### config.mk
export PLATFORM = ihp-sg13g2
export DESIGN_NAME = mdp3_book_parser
export DESIGN_NICKNAME = d
export VERILOG_FILES = /design/src/rtl/mdp3_pkg.sv /design/src/rtl/mdp3_seq_checker.sv /design/src/rtl/mdp3_book_parser.sv
export SDC_FILE = /design/constraint.sdc
export NUM_CORES = 1
export LEC_CHECK = 0
export BUFFER_PORTS_ARGS = -buffer_cell sg13g2_buf_2
export CAP_MARGIN = 20
export CORE_MARGIN = 24
export CORE_UTILIZATION = 38
export DETAILED_ROUTE_END_ITERATION = 8
export PLACE_DENSITY = 0.66
export SLEW_MARGIN = 20
export SYNTH_ARGS = -nofsm -noshare
export SYNTH_HDL_FRONTEND = slang
export SYNTH_SLANG_ARGS = --single-unit
### constraint.sdc
create_clock -name clk -period 1.42 [get_ports clk]
set_input_delay 0.142 -clock clk [delete_from_list [all_inputs] [get_ports clk]]
set_output_delay 0.142 -clock clk [all_outputs]
set_load 0.01 [all_outputs]
### src/rtl/mdp3_pkg.sv
// Shared types, field codes and byte-swap helpers for the MDP3 incremental-refresh-book parser.
package mdp3_pkg;

    typedef enum logic [2:0] {
        ST_HDR,
        ST_ENT_A,
        ST_ENT_B,
        ST_ENT_C,
        ST_DRAIN
    } state_t;

    localparam logic [1:0] ACT_NEW    = 2'd0;
    localparam logic [1:0] ACT_CHANGE = 2'd1;
    localparam logic [1:0] ACT_DELETE = 2'd2;

    localparam logic [1:0] ET_BID   = 2'd0;
    localparam logic [1:0] ET_OFFER = 2'd1;
    localparam logic [1:0] ET_OTHER = 2'd3;

    localparam logic [7:0] ET_CODE_BID   = 8'h30;
    localparam logic [7:0] ET_CODE_OFFER = 8'h31;

    typedef struct packed {
        logic [63:0] price;
        logic [31:0] quantity;
        logic [31:0] security_id;
        logic [31:0] rpt_seq;
        logic [7:0]  num_orders;
        logic [7:0]  price_level;
        logic [1:0]  action;
        logic [1:0]  entry_type;
        logic        last;
    } entry_t;

    function automatic logic [15:0] bswap16(input logic [15:0] v);
        return {v[7:0], v[15:8]};
    endfunction

    function automatic logic [31:0] bswap32(input logic [31:0] v);
        logic [31:0] r;
        for (int i = 0; i < 4; i++) r[8*i +: 8] = v[8*(3-i) +: 8];
        return r;
    endfunction

    function automatic logic [63:0] bswap64(input logic [63:0] v);
        logic [63:0] r;
        for (int i = 0; i < 8; i++) r[8*i +: 8] = v[8*(7-i) +: 8];
        return r;
    endfunction

    // Caller guarantees code <= 2; anything larger is rejected upstream.
    function automatic logic [1:0] decode_action(input logic [7:0] code);
        logic [1:0] r;
        case (code)
            8'd0:    r = ACT_NEW;
            8'd1:    r = ACT_CHANGE;
            default: r = ACT_DELETE;
        endcase
        return r;
    endfunction

    function automatic logic [1:0] decode_entry_type(input logic [7:0] code);
        logic [1:0] r;
        case (code)
            ET_CODE_BID:   r = ET_BID;
            ET_CODE_OFFER: r = ET_OFFER;
            default:       r = ET_OTHER;
        endcase
        return r;
    endfunction

endpackage

### src/rtl/mdp3_seq_checker.sv
// Tracks the expected MsgSeqNum across accepted headers and pulses seq_gap on a discontinuity.
module mdp3_seq_checker (
    input  logic        clk,
    input  logic        reset,
    input  logic        hdr_accept,
    input  logic [31:0] seq,
    output logic        seq_gap
);

    logic [31:0] expected_reg;
    logic        primed_reg;
    logic        gap_reg;

    // The first header after reset only seeds the expectation; +1 wraps naturally.
    always_ff @(posedge clk) begin
        if (!reset) begin
            expected_reg <= '0;
            primed_reg   <= 1'b0;
            gap_reg      <= 1'b0;
        end else begin
            gap_reg <= hdr_accept && primed_reg && (seq != expected_reg);
            if (hdr_accept) begin
                expected_reg <= seq + 32'd1;
                primed_reg   <= 1'b1;
            end
        end
    end

    assign seq_gap = gap_reg;

endmodule

### src/rtl/mdp3_book_parser.sv
// MDP3 incremental-refresh-book parser: header + N three-word entries in, one decoded entry per handshake out.
// Optional MsgSeqNum gap detection is built when MDP3_SEQ_CHECK_EN is defined.
module mdp3_book_parser
    import mdp3_pkg::*;
#(
    parameter int MAX_ENTRIES = 16,
    parameter int TEMPLATE_ID = 46
) (
    input  logic        clk,
    input  logic        reset,
    input  logic        in_valid,
    output logic        in_ready,
    input  logic [63:0] in_data,
    input  logic        in_last,
    output logic        out_valid,
    input  logic        out_ready,
    output logic [63:0] out_price,
    output logic [31:0] out_quantity,
    output logic [31:0] out_security_id,
    output logic [31:0] out_rpt_seq,
    output logic [7:0]  out_num_orders,
    output logic [7:0]  out_price_level,
    output logic [1:0]  out_action,
    output logic [1:0]  out_entry_type,
    output logic        out_last_entry,
    output logic        pkt_err,
    output logic [15:0] err_count,
    output logic        seq_gap
);

    localparam logic [7:0]  MAX_COUNT = 8'(MAX_ENTRIES);
    localparam logic [15:0] TEMPLATE  = 16'(TEMPLATE_ID);

    state_t      state_reg, state_next;
    logic [7:0]  remaining_reg, remaining_next;
    logic [63:0] price_reg;
    logic [31:0] quantity_reg;
    logic [31:0] security_id_reg;
    entry_t      out_reg, entry_next;
    logic        out_valid_reg;
    logic        pkt_err_reg, err_next;
    logic [15:0] err_count_reg;
    logic        accept;
    logic        load_entry;
    logic [15:0] hdr_template;
    logic [7:0]  hdr_count;
    logic [7:0]  action_byte;

    assign hdr_template = bswap16(in_data[31:16]);
    assign hdr_count    = in_data[15:8];
    assign action_byte  = in_data[47:40];

    // Entry words are only taken when the output register is free or draining this cycle.
    always_comb begin
        in_ready = 1'b1;
        if (state_reg == ST_ENT_A || state_reg == ST_ENT_B || state_reg == ST_ENT_C)
            in_ready = !out_valid_reg || out_ready;
    end

    assign accept = in_valid && in_ready;

    always_comb begin
        entry_next             = '0;
        entry_next.price       = price_reg;
        entry_next.quantity    = quantity_reg;
        entry_next.security_id = security_id_reg;
        entry_next.rpt_seq     = bswap32(in_data[31:0]);
        entry_next.num_orders  = in_data[63:56];
        entry_next.price_level = in_data[55:48];
        entry_next.action      = decode_action(action_byte);
        entry_next.entry_type  = decode_entry_type(in_data[39:32]);
        entry_next.last        = (remaining_reg == 8'd1);
    end

    always_comb begin
        state_next     = state_reg;
        remaining_next = remaining_reg;
        err_next       = 1'b0;
        load_entry     = 1'b0;
        if (accept) begin
            case (state_reg)
                ST_HDR: begin
                    if (hdr_template != TEMPLATE || hdr_count == 8'd0) begin
                        state_next = in_last ? ST_HDR : ST_DRAIN;
                    end else if (hdr_count > MAX_COUNT) begin
                        err_next   = 1'b1;
                        state_next = in_last ? ST_HDR : ST_DRAIN;
                    end else if (in_last) begin
                        err_next   = 1'b1;
                        state_next = ST_HDR;
                    end else begin
                        state_next     = ST_ENT_A;
                        remaining_next = hdr_count;
                    end
                end
                ST_ENT_A: begin
                    err_next   = in_last;
                    state_next = in_last ? ST_HDR : ST_ENT_B;
                end
                ST_ENT_B: begin
                    err_next   = in_last;
                    state_next = in_last ? ST_HDR : ST_ENT_C;
                end
                ST_ENT_C: begin
                    if (action_byte > 8'd2) begin
                        err_next   = 1'b1;
                        state_next = in_last ? ST_HDR : ST_DRAIN;
                    end else begin
                        load_entry     = 1'b1;
                        remaining_next = remaining_reg - 8'd1;
                        if (remaining_reg == 8'd1) begin
                            state_next = in_last ? ST_HDR : ST_DRAIN;
                        end else if (in_last) begin
                            err_next   = 1'b1;
                            state_next = ST_HDR;
                        end else begin
                            state_next = ST_ENT_A;
                        end
                    end
                end
                ST_DRAIN: begin
                    if (in_last) state_next = ST_HDR;
                end
                default: state_next = ST_HDR;
            endcase
        end
    end

    always_ff @(posedge clk) begin
        if (!reset) begin
            state_reg       <= ST_HDR;
            remaining_reg   <= '0;
            price_reg       <= '0;
            quantity_reg    <= '0;
            security_id_reg <= '0;
            out_reg         <= '0;
            out_valid_reg   <= 1'b0;
            pkt_err_reg     <= 1'b0;
            err_count_reg   <= '0;
        end else begin
            state_reg     <= state_next;
            remaining_reg <= remaining_next;
            pkt_err_reg   <= err_next;
            if (err_next && err_count_reg != 16'hFFFF)
                err_count_reg <= err_count_reg + 16'd1;
            if (accept && state_reg == ST_ENT_A)
                price_reg <= bswap64(in_data);
            if (accept && state_reg == ST_ENT_B) begin
                quantity_reg    <= bswap32(in_data[63:32]);
                security_id_reg <= bswap32(in_data[31:0]);
            end
            if (load_entry) begin
                out_reg       <= entry_next;
                out_valid_reg <= 1'b1;
            end else if (out_ready) begin
                out_valid_reg <= 1'b0;
            end
        end
    end

    assign out_valid       = out_valid_reg;
    assign out_price       = out_reg.price;
    assign out_quantity    = out_reg.quantity;
    assign out_security_id = out_reg.security_id;
    assign out_rpt_seq     = out_reg.rpt_seq;
    assign out_num_orders  = out_reg.num_orders;
    assign out_price_level = out_reg.price_level;
    assign out_action      = out_reg.action;
    assign out_entry_type  = out_reg.entry_type;
    assign out_last_entry  = out_reg.last;
    assign pkt_err         = pkt_err_reg;
    assign err_count       = err_count_reg;

`ifdef MDP3_SEQ_CHECK_EN
    mdp3_seq_checker u_seq_checker (
        .clk        (clk),
        .reset      (reset),
        .hdr_accept (accept && state_reg == ST_HDR),
        .seq        (bswap32(in_data[63:32])),
        .seq_gap    (seq_gap)
    );
`else
    assign seq_gap = 1'b0;
`endif

endmodule
After elaboration in Yosys (flattened, before gate mapping)

Cells that the tools add are included.

Order comparisons: 2
Add/sub/neg operators: 2
Shift operators: 0
Reductions and logical operators: 17
Divide/modulo/power cells: 0
$mul: 0
Muxes and demuxes: 30
Eq/ne operators: 15
Bitwise gates (word level): 0

Operator list:

| kind                                                | count |
|---|---|
| 2-to-1 mux 8 bit                                    | 4 |
| 2-to-1 mux 3 bit                                    | 6 |
| adder 16 x 1 -> 16 bit (second input constant)      | 1 |
| == test 8 x 1 -> 1 bit (second input constant)      | 2 |
| == test 8 x 6 -> 1 bit (second input constant)      | 2 |
| zero test 8 bit                                     | 2 |
| != test 16 bit (second input constant)              | 1 |
| != test 16 x 6 -> 1 bit (second input constant)     | 1 |
| case mux 8 bit (2 select lines)                     | 1 |
| case mux 3 bit (5 select lines)                     | 1 |
| 2-to-1 mux 1 bit                                    | 13 |
| != test 2 bit (second input constant)               | 5 |
| > comparator 8 x 2 -> 1 bit (second input constant) | 1 |
| > comparator 8 x 5 -> 1 bit (second input constant) | 1 |
| case mux 2 bit (2 select lines)                     | 2 |
| subtractor 8 x 1 -> 8 bit (second input constant)   | 1 |
| == test 3 x 2 -> 1 bit (second input constant)      | 2 |
| AND reduction 6 bit                                 | 1 |
| logical AND 1 bit                                   | 4 |
| logical OR 1 bit                                    | 4 |
| 2-to-1 mux 2 bit                                    | 2 |
| nonzero test 2 bit                                  | 2 |
| == test 3 x 1 -> 1 bit (second input constant)      | 1 |
| == test 3 bit (second input constant)               | 1 |
| 5 further kinds                                     | 5 |

Input bits: 69
Bits in writable memories: 0
Memories: 0
Bits in latches: 0
Register bits after elaboration: 338
Output and inout port bits: 201
Memory bits (read-only): 0
Logic and storage cells: 83

Depth between registers and ports, before layout

Gate-level depths: netlist of the first run.

Depth in word-level cells: 7
Depth in mapped cells: 11
Depth with buffers taken out: 6

Least setup slack after synthesis of the first run

No wires, ideal clock.

Path type: input -> register
Start point: in in_data[8]
End point: reg remaining_reg[6]
Path slack: 0.068 ns
Path buffers: 3
Arrival: 1.233 ns
Required time: 1.301 ns
Setup time: 0.119 ns
Stages: 9
Cells stage by stage: or4_2 xnor2_1 or4_1 buf_4 a221oi_1 buf_4 buf_16 a21oi_2 a21o_1

Longest elaborated chain between the ends: 4
Elaborated cells on any way between the ends: 6
Those cells by class: order compare: 1; eq/ne: 2; reduce/logical: 3

RTL lines:

| element                                                             | line                    | text |
|---|---|---|
| start, declared                                                     | mdp3_book_parser.sv:13  | `input logic [63:0] in_data,` |
| branches (longest 3 deep; another with > comparator 8 x 5 -> 1 bit) | -                       |  |
| AND reduction 6 bit (no source line) *                              | -                       |  |
| end signal, assigned                                                | mdp3_book_parser.sv:142 | `remaining_reg <= remaining_next;` |
| end, declared                                                       | mdp3_book_parser.sv:35  | `logic [7:0] remaining_reg, remaining_next;` |

Mark *: on every way between the ends.
A chain may end at the register's enable or synchronous reset.

Final worst setup path of the first run

Start point: in in_data[40]
End point: reg err_count_reg[13], in the netlist err_count[13]

Longest elaborated chain between the ends: 5

RTL lines:

| element                         | line                    | text |
|---|---|---|
| > comparator 8 x 2 -> 1 bit     | mdp3_book_parser.sv:105 | `if (action_byte > 8'd2) begin` |
| 2-to-1 mux 1 bit                | mdp3_book_parser.sv:105 |  |
| case mux 1 bit (3 select lines) | mdp3_book_parser.sv:81  | `case (state_reg)` |
| 2-to-1 mux 1 bit                | mdp3_book_parser.sv:80  | `if (accept) begin` |
| logical AND 1 bit               | mdp3_book_parser.sv:144 | `if (err_next && err_count_reg != 16'hFFFF)` |
| end signal, assigned            | mdp3_book_parser.sv:145 | `err_count_reg <= err_count_reg + 16'd1;` |
| end, declared                   | mdp3_book_parser.sv:42  | `logic [15:0] err_count_reg;` |

Every way passes these cells.

==> results of run 1 <==
path summary, 6_finish.rpt:
kind,endpoint,start,cells past startpoint,slack [ns]
setup / recovery,err_count[13]$_SDFFE_PN0P_,in_data[40],10,-0.06
hold / removal,err_count[13]$_SDFFE_PN0P_,reset,2,0.05
setup reg to reg,out_price[53]$_SDFFE_PN0P_,state_reg[0]$_SDFFE_PN0P_,11,-0.02
hold reg to reg,remaining_reg[5]$_SDFFE_PN0P_,remaining_reg[5]$_SDFFE_PN0P_,2,0.30
timing repair:
item	4_1_cts	5_1_grt
setup endpoints to repair	302	320
pin swaps	6	15
setup buffers	11	9
endpoints found under the hold margin	72	0
hold buffers	36	0
gates resized for setup	76	105
cloned	0	0
kinds of logic after synthesis:
| kind of cell | after synthesis | share of synthesized area, % |
|---|---|---|
| muxes | 187 | 12.01 |
| buffers and inverters | 120 | 4.997 |
| and+or+nand+nor | 599 | 18.52 |
| other | 2 | 0.05132 |
| AOI/OAI and AO/OA | 178 | 5.825 |
| xor gates and xnor gates | 1 | 0.05132 |
| DFF | 338 | 58.55 |
area by class of cell:
type / count / area [um^2]
inverters: 10 / 54.43
clock buffers: 58 / 2435
multi-input cells: 965 / 10590
tie cells: 339 / 2460
repair buffers: 557 / 7138
fillers: 3937 / 33940
flip-flops and latches: 338 / 16560
critical path, cell delays in order:
cell and delay, ns:
dlygate4sd3_1 0.39, buf_2 0.12, and2_1 0.10, nor3_1 0.26
nor2_1 0.08, a221oi_1 0.12, buf_4 0.17, buf_1 0.10
or3_1 0.09, and3_1 0.12
layout by cell type, fill, tap and decap left out, types with 2 or more instances in the layout:
cell,netlist,final
mux2_2,2,2
and4_1,3,3
buf_16,3,80
dfrbpq_2,0,2
nor4_1,3,3
a21oi_1,145,112
and2_1,198,197
nor3_2,0,4
nand2b_1,132,131
nand4_1,6,6
mux2_1,185,185
nor3_1,21,17
a22oi_1,2,2
buf_1,44,122
nand2_1,163,145
a221oi_1,2,2
inv_1,10,10
nor2b_1,10,8
nand2_2,1,19
o21ai_1,25,25
tiehi,1,338
nand3_1,15,15
or4_1,3,3
a21o_1,2,2
or4_2,2,2
buf_2,32,299
nor2_1,24,24
buf_4,13,9
or3_1,9,9
buf_8,18,69
nor2b_2,0,2
a21oi_2,2,35
or2_1,2,2
dfrbpq_1,338,336
nor4_2,2,2
dlygate4sd3_1,0,36
per-layer routing:
metal | GRT usage (%) | share of wire, % | vias to the layer above
Metal1 | - | - | 6375
Metal2 | 19.26 | 54 | 5374
Metal3 | 12.94 | 44 | 113
Metal4 | 0 | 1.4 | 0
Metal5 | 0 | 0 | -
power groups by stage:
| stage | sequential (mW) | combinational [mW] | clock (mW) |
|---|---|---|---|
| final | 12.9 | 0.544 | 8.29 |
| after global routing | 12.9 | 0.613 | 8.72 |
| after floorplan | 13.0 | 0.230 | 0 |
| after global placement | 13.0 | 0.446 | 0 |
| after detailed placement | 13.0 | 0.450 | 0 |
| after CTS | 12.9 | 0.515 | 8.39 |
==> impl_metrics.env, run 1 <==
export IMPL_status="complete, but fails checks"
export IMPL_violations="setup timing"
export IMPL_clock_latency_ns=0.33
export IMPL_ant_nets=0
export IMPL_synth_ff_type="dfrbpq_1"
export IMPL_synth_most_common_cell="dfrbpq_1"
export IMPL_start_kind="input pin"
export IMPL_max_cap_viol_count=0
export IMPL_worst_slew_pin_slew_ns=0.2869
export IMPL_remaining_drc_errors=0
export IMPL_design_die_area_um2=102900
export IMPL_placementRows=71
export IMPL_crit_type="input pin to register"
export IMPL_critical_path_arrival_ns=1.69
export IMPL_areaGrowthSynthToFinish_pct=38.72
export IMPL_whs_ns=0.04984
export IMPL_synth_top_area_cell="dfrbpq_1"
export IMPL_syn_area_um2=28280
export IMPL_grt_use_total_pct=7.899
export IMPL_root_buffer="buf_8"
export IMPL_post_route_period_util_pct=104.1
export IMPL_dpl_cell_count=2155
export IMPL_drt_iter0_drc=492
export IMPL_setup_violations=22
export IMPL_p_comb_share_pct=2.5
export IMPL_grt_first_pass_wirelength_um=94330
export IMPL_slew_headroom_pct=88.56
export IMPL_drt_wl_total_um=63440
export IMPL_finalNetCount=2332
export IMPL_hold_viol=0
export IMPL_clk_path_buf_depth=3
export IMPL_dieHeight_um=320.8
export IMPL_p_leak_nw=2414
export IMPL_syn_avg_cell_area_um2=19.85
export IMPL_wl_metal4_um=906
export IMPL_metal3_length_um=28180
export IMPL_final_area_um2=39230
export IMPL_final_cells=2267
export IMPL_grt_antenna_before_repair=0
export IMPL_wl_per_cell_um=27.99
export IMPL_start_util_pct=38.65
export IMPL_place_area_um2=34590
export IMPL_viasPerCell=5.232
export IMPL_synth_seq_cells=338
export IMPL_internal_power_mw=18.54
export IMPL_fin_util_pct=53.62
export IMPL_rsz0062_at_grt="true"
export IMPL_cp_max_fo=6
export IMPL_ctsHtreeMaxLevel=3
export IMPL_syn_inst=1425
export IMPL_fin_tns_setup_ns=-0.3530
export IMPL_fin_crit_ns=1.479
export IMPL_required_ns=1.63
export IMPL_numCtsBuffers=52
export IMPL_critical_path_endpoint_type="register"
export IMPL_core_um2=73170
export IMPL_drv_fanout=0
export IMPL_synth_common_cells="dfrbpq_1, and2_1, mux2_1, nand2_1, a21oi_1"
export IMPL_cts_tree="done"
export IMPL_synth_cell_type_count=38
export IMPL_dp_hpwl_um=49550
export IMPL_min_path_type="input pin to register"
export IMPL_tap_cell_count=0
export IMPL_diodes=0
export IMPL_gp_congestion=0.5582
export IMPL_io_pins=270
export IMPL_dr_pass1_iters=4
export IMPL_grt_max_degree=9
export IMPL_p_total_mw=21.74
export IMPL_skew_ns=0.009646
export IMPL_drive_gt1_share_pct=23.38
export IMPL_yosysWarnings=1
export IMPL_clk_pin_slew_worst_paths_ns=0.03
export IMPL_max_freq_mhz=676.2
export IMPL_clock_sinks=338
export IMPL_ir_worst_vdd_mv=23.83
export IMPL_metal2_length_um=34360
export IMPL_power_switching_mw=3.204
export IMPL_port_buffers=268
export IMPL_setup_ws_ns=-0.05890
export IMPL_grt_overflow=0
export IMPL_power_frac_clock_pct=38.1
export IMPL_sw_frac_of_total_pct=14.74
export IMPL_powerDensity_nw_per_um2=554.1
export IMPL_slew_viol_final=0
export IMPL_ys_seq_area_share_pct=58.55
export IMPL_die_width_um=320.8
export IMPL_yosysTopAreaCellShare_pct=58.55
export IMPL_num_vias=11860
export IMPL_seqPwrFrac_pct=59.4
export IMPL_grt_pass1_vias=12660
export IMPL_synth_area_top_cells="dfrbpq_1, mux2_1, and2_1, a21oi_1, nand2b_1"
export IMPL_dp_slack_ns=-0.2755
No activity file was read; power rests on OpenSTA's default activity.
==> inputs of run 2 (changes only) <==
Settings changed: ABC_AREA set to 1.
==> run 2 against run 1 <==
  * The flow still finishes with violations (setup timing)
  * Critical path depth is 8 higher
  * Clock skew is 0.00052 ns lower
  * Sequential power hardly changed
  * Wire length is 0.61% lower
  * Cell area is 1.8% lower
  * Fmax is 5.3% lower
  * Count of clock-buffer cells in the layout stayed put
  * Final cell count is 7.5% higher
  * Core utilization is 3.6 points higher
  * Total power is 0.22% higher
  * Worst setup slack worse by 0.082 ns
  * Largest cell class unchanged
==> impl_metrics.env, run 2 <==
export IMPL_slew_viol_final=0
export IMPL_ctsHtreeMaxLevel=3
export IMPL_rsz0062_at_grt="true"
export IMPL_clk_path_buf_depth=3
export IMPL_dp_slack_ns=-0.5317
export IMPL_hold_viol=0
export IMPL_grt_pass1_vias=13150
export IMPL_synth_seq_cells=338
export IMPL_remaining_drc_errors=0
export IMPL_slew_headroom_pct=91.06
export IMPL_ff_latch_area_um2=16570
export IMPL_dieHeight_um=310.1
export IMPL_post_route_period_util_pct=109.9
export IMPL_critical_path_arrival_ns=1.77
export IMPL_metal3_length_um=26750
export IMPL_yosysWarnings=1
export IMPL_setup_ws_ns=-0.1410
export IMPL_ant_nets=0
export IMPL_diodes=0
export IMPL_cts_tree="done"
export IMPL_dp_hpwl_um=49700
export IMPL_synth_top_area_cell="dfrbpq_1"
export IMPL_die_width_um=310.1
export IMPL_status="complete, but fails checks"
export IMPL_layout_commonest_cell="tiehi"
export IMPL_min_path_type="input pin to register"
export IMPL_grt_first_pass_wirelength_um=94680
export IMPL_synth_ff_type="dfrbpq_1"
export IMPL_grt_max_degree=9
export IMPL_io_pins=270
export IMPL_synth_most_common_cell="dfrbpq_1"
export IMPL_drive_gt1_share_pct=22.65
export IMPL_clk_pin_slew_worst_paths_ns=0.03
export IMPL_finalNetCount=2502
export IMPL_powerDensity_nw_per_um2=565.7
export IMPL_drt_wl_total_um=63050
export IMPL_final_cell_mix="tiehi, dfrbpq_1, a21oi_1, o21ai_1, buf_2"
export IMPL_p_leak_nw=2108
export IMPL_n_fill_cell=3552
export IMPL_whs_ns=0.03460
export IMPL_clock_latency_ns=0.33
export IMPL_areaGrowthSynthToFinish_pct=47.58
export IMPL_num_vias=12720
export IMPL_wl_per_cell_um=25.87
export IMPL_max_cap_viol_count=0
export IMPL_port_buffers=268
export IMPL_root_buffer="buf_8"
export IMPL_critical_path_endpoint_type="register"
export IMPL_tap_cell_count=0
export IMPL_drv_fanout=0
export IMPL_start_util_pct=38.75
export IMPL_drt_iter0_drc=635
export IMPL_ir_worst_vdd_mv=7.600
export IMPL_synth_common_cells="dfrbpq_1, a21oi_1, o21ai_1, inv_1, buf_1"
export IMPL_syn_avg_cell_area_um2=17.60
export IMPL_setup_violations=16
export IMPL_dr_pass1_iters=4
export IMPL_metal2_length_um=34970
export IMPL_synth_area_top_cells="dfrbpq_1, a21oi_1, o21ai_1, inv_1, buf_1"
export IMPL_placementRows=68
export IMPL_gp_congestion=0.5435
export IMPL_fin_util_pct=57.18
export IMPL_grt_antenna_before_repair=0
export IMPL_cp_max_fo=2
export IMPL_start_kind="register"
export IMPL_required_ns=1.63
export IMPL_final_cells=2437
export IMPL_yosysTopAreaCellShare_pct=63.44
export IMPL_multi_input_area_um2=7604
export IMPL_dpl_cell_count=2305
export IMPL_synth_cell_type_count=28
export IMPL_max_freq_mhz=640.6
export IMPL_design_die_area_um2=96150
export IMPL_syn_area_um2=26100
export IMPL_ys_seq_area_share_pct=63.44
export IMPL_wl_metal4_um=1325
export IMPL_fin_crit_ns=1.561
export IMPL_numCtsBuffers=52
export IMPL_worst_slew_pin_slew_ns=0.2242
export IMPL_violations="setup timing"
export IMPL_grt_overflow=0
export IMPL_crit_type="register to register"
export IMPL_core_um2=67370
export IMPL_syn_inst=1483
export IMPL_viasPerCell=5.219
export IMPL_skew_ns=0.009130
export IMPL_clock_sinks=338
export IMPL_grt_use_total_pct=8.332
## run 2: changes by cell type after synthesis, sizes merged, moves of 5 or more
cell / delta
a21oi: +188
and2: -196
buf: +6
inv: +201
mux2: -187
nand2: -112
nand2b: -126
nand3: +11
nor3: -8
o21ai: +298
or3: -9
or4: -5
xnor2: +11
## run 2: report_power, final
group	switching (mW)	internal, mW
clock network	2.85	5.45
registers	0.00376	12.9
logic	0.381	0.196
total	3.24	18.5
## run 2: metrics by stage
stage / TNS, ns / area (um^2) / power (mW)
floorplan: -2.259 / 28560 / 13.27
global placement: -47.17 / 33690 / 13.50
detailed placement: -72.39 / 33740 / 13.51
CTS: -0.9784 / 36850 / 21.85
global route: -10.90 / 38520 / 22.30
finish: -1.429 / 38520 / 21.79
## run 2: layer usage
metal   vias up  share of wire, %  GRT usage, %
Metal5        -                 0             0
Metal2     5673                55         21.36
Metal3      202                42         12.79
Metal1     6841                 -             -
Metal4        2               2.1       0.05694
## run 2: kinds of logic (layout without fill, tap and decap cells)
family	count (synthesis)	in the layout	share of synthesized area, %
other cells	2	339	0.05561
flops	338	338	63.44
buf+inv	327	944	7.890
xor+xnor	13	13	0.7229
compound gates	661	661	22.99
simple gates	142	142	4.901
## run 2: cell type report
class                   instances  share of cell area (%)
clock buffers                  58                   6.321
inverters                     211                   3.043
multi-input cells             816                   19.74
flip-flops and latches        338                   43.00
tie cells                     339                   6.387
repair buffers                675                   21.51
## run 2: final timing paths
path	cells past startpoint	endpoint	from	slack (ns)
max	18	err_count[3]$_SDFFE_PN0P_	err_count[1]$_SDFFE_PN0P_	-0.14
min	3	out_num_orders[3]$_SDFFE_PN0P_	in_data[59]	0.03
max reg2reg	18	err_count[3]$_SDFFE_PN0P_	err_count[1]$_SDFFE_PN0P_	-0.14
min reg2reg	2	out_security_id[18]$_SDFFE_PN0P_	security_id_reg[18]$_SDFFE_PN0P_	0.29
## run 2: critical path, cell delays in order (launching register included)
cell and delay (ns):
dfrbpq_2 0.19, nand2_2 0.07, buf_1 0.08, buf_1 0.06
buf_1 0.06, buf_1 0.06, buf_1 0.06, buf_1 0.07
buf_1 0.06, buf_1 0.06, buf_1 0.06, buf_1 0.06
buf_1 0.06, buf_1 0.06, buf_1 0.08, o21ai_1 0.12
nand2b_1 0.10, nand2_2 0.04, nor2b_2 0.09
## run 2: repair_timing
| action | in CTS | in global routing |
|---|---|---|
| hold endpoints to repair | 34 | 2 |
| gates resized for setup | 29 | 140 |
| hold buffers | 29 | 2 |
| pin swaps | 4 | 35 |
| endpoints found under the setup margin | 222 | 268 |
| setup buffers | 6 | 44 |
==> inputs of run 3 (changes only) <==
Settings changed: PLACE_DENSITY 0.66 to 0.64.
Clock period 1.42 ns to 1.54 ns, I/O delays scaled along.
==> run 3 against run 2 <==
  * The run still ends with setup timing unresolved
  * Non-clock buffer count is 90 lower
  * Wire length is 4.6% lower
  * Fmax is 0.32% higher
  * Clock power is 8.0% lower
  * Via count is 3.0% lower
  * Combinational power is 15% lower
==> impl_metrics.env, run 3 (synthesis results as in run 2) <==
export IMPL_drt_iter0_drc=477
export IMPL_areaGrowthSynthToFinish_pct=37.56
export IMPL_powerDensity_nw_per_um2=557.9
export IMPL_fin_util_pct=53.30
export IMPL_reg2reg_to="err_count[3]$_SDFFE_PN0P_"
export IMPL_drt_wl_total_um=60140
export IMPL_port_buffers=268
export IMPL_grt_antenna_before_repair=0
export IMPL_max_freq_mhz=642.6
export IMPL_r2r_start="err_count[1]$_SDFFE_PN0P_"
export IMPL_r2r_cells=13
export IMPL_root_buffer="buf_8"
export IMPL_p_total_mw=20.03
export IMPL_placementRows=68
export IMPL_critical_path_arrival_ns=1.76
export IMPL_dr_pass1_iters=4
export IMPL_slew_viol_final=0
export IMPL_whs_endpoint="out_num_orders[6]$_SDFFE_PN0P_"
export IMPL_grt_first_pass_wirelength_um=91060
export IMPL_clk_pin_slew_worst_paths_ns=0.03
export IMPL_rrSetupSlack_ns=-0.02
export IMPL_crit_type="register to register"
export IMPL_setup_ws_ns=-0.01610
export IMPL_wl_per_cell_um=25.63
export IMPL_design_die_area_um2=96150
export IMPL_ir_worst_vdd_mv=9.735
export IMPL_slew_headroom_pct=89.76
export IMPL_p_leak_nw=2188
export IMPL_max_cap_viol_count=0
export IMPL_finalNetCount=2412
export IMPL_clk_path_buf_depth=3
export IMPL_drive_gt1_share_pct=19.94
export IMPL_num_vias=12340
export IMPL_cts_tree="done"
export IMPL_gp_congestion=0.5473
export IMPL_cp_max_fo=3
export IMPL_ctsHtreeMaxLevel=3
export IMPL_start_kind="register"
export IMPL_io_pins=270
export IMPL_hold_viol=0
export IMPL_worst_slew_pin_slew_ns=0.2567
export IMPL_viasPerCell=5.258
export IMPL_drv_fanout=0
export IMPL_min_path_cells=3
export IMPL_whs_ns=0.03485
export IMPL_fin_tns_setup_ns=-0.06539
export IMPL_tap_cell_count=0
export IMPL_grt_pass1_vias=12920
export IMPL_start_util_pct=38.75
export IMPL_ant_nets=0
export IMPL_rsz0062_at_grt="true"
export IMPL_layout_commonest_cell="tiehi"
export IMPL_critical_path_endpoint_type="register"
export IMPL_fin_crit_ns=1.556
export IMPL_die_width_um=310.1
export IMPL_dp_hpwl_um=48370
export IMPL_min_path_type="input pin to register"
export IMPL_grt_overflow=0
export IMPL_required_ns=1.74
export IMPL_violations="setup timing"
export IMPL_post_route_period_util_pct=101.0
export IMPL_skew_ns=0.005819
export IMPL_core_um2=67370
export IMPL_clock_sinks=338
export IMPL_dieHeight_um=310.1
export IMPL_numCtsBuffers=52
export IMPL_setup_violations=8
export IMPL_clock_latency_ns=0.32
export IMPL_diodes=0
export IMPL_grt_use_total_pct=8.015
export IMPL_status="complete, but fails checks"
export IMPL_final_cell_mix="tiehi, a21oi_1, dfrbpq_1, o21ai_1, buf_2"
export IMPL_remaining_drc_errors=0
export IMPL_hp_start="in_data[62]"
export IMPL_grt_max_degree=9
run 3: cell count changes in the layout (fill, tap and decap cells not counted), sizes merged:
cell / before / now
buf: 702 / 625
dlygate4sd3: 31 / 18
run 3: stage by stage:
stage	instances	setup slack [ns]	cell area, um^2
6_report	2347	-0.01610	35910
5_1_grt	2347	-0.1676	35910
4_1_cts	2333	-0.04053	35630
3_5_place_dp	2257	-0.5371	32910
3_3_place_gp	2249	-0.3504	32850
2_1_floorplan	1820	-0.05727	28550
run 3: final cells by class:
type	instances	area, um^2
clock buffers	58	2435
fillers	3763	31460
inverters	211	1158
multi-input cells	816	7526
flip-flops and latches	338	16570
tie cells	339	2460
repair buffers	585	5763
run 3: worst max-delay path by stage:
stage / depth (start not counted) / endpoint / startpoint / slack (ns)
after CTS: 13 / err_count[9]$_SDFFE_PN0P_ / err_count[1]$_SDFFE_PN0P_ / -0.04
after global placement: 14 / err_count[2]$_SDFFE_PN0P_ / in_data[23] / -0.35
after detailed placement: 16 / out_quantity[1]$_SDFFE_PN0P_ / in_data[44] / -0.54
final: 13 / err_count[3]$_SDFFE_PN0P_ / err_count[1]$_SDFFE_PN0P_ / -0.02
after floorplan: 13 / err_count[9]$_SDFFE_PN0P_ / err_count[0]$_SDFFE_PN0P_ / -0.06
after global routing: 13 / err_count[9]$_SDFFE_PN0P_ / err_count[1]$_SDFFE_PN0P_ / -0.17
run 3: layer usage:
metal	global-route usage [%]	routed length, um	vias to the layer above
Metal5	0	0	-
Metal4	0.004380	1098	0
Metal3	13.00	26660	173
Metal2	19.72	32380	5521
Metal1	-	-	6646
run 3: timing repair:
action                                 CTS  global route
hold buffers                            13             5
gates resized for setup                 10            22
setup endpoints to repair               86           177
endpoints found under the hold margin   13             5
setup buffers                            7            10
pin swaps                                2             6
run 3: worst max-delay path, stage by stage (launching register included):
cell and delay, ns:
dfrbpq_2 0.18, nand2_2 0.07, nor3_2 0.10, nand4_1 0.12, buf_2 0.11, nor3_2 0.10, nand4_1 0.16, nor3_2 0.16
nand2_2 0.08, nand2_2 0.05, nand2_2 0.06, buf_2 0.10, nand2_2 0.03, nor2b_2 0.09
run 3: report_power, final:
part | internal [mW] | switching, mW | total, mW
Combinational | 0.153 | 0.337 | 0.491
Clock | 5.02 | 2.61 | 7.64
Sequential | 11.9 | 0.00377 | 11.9
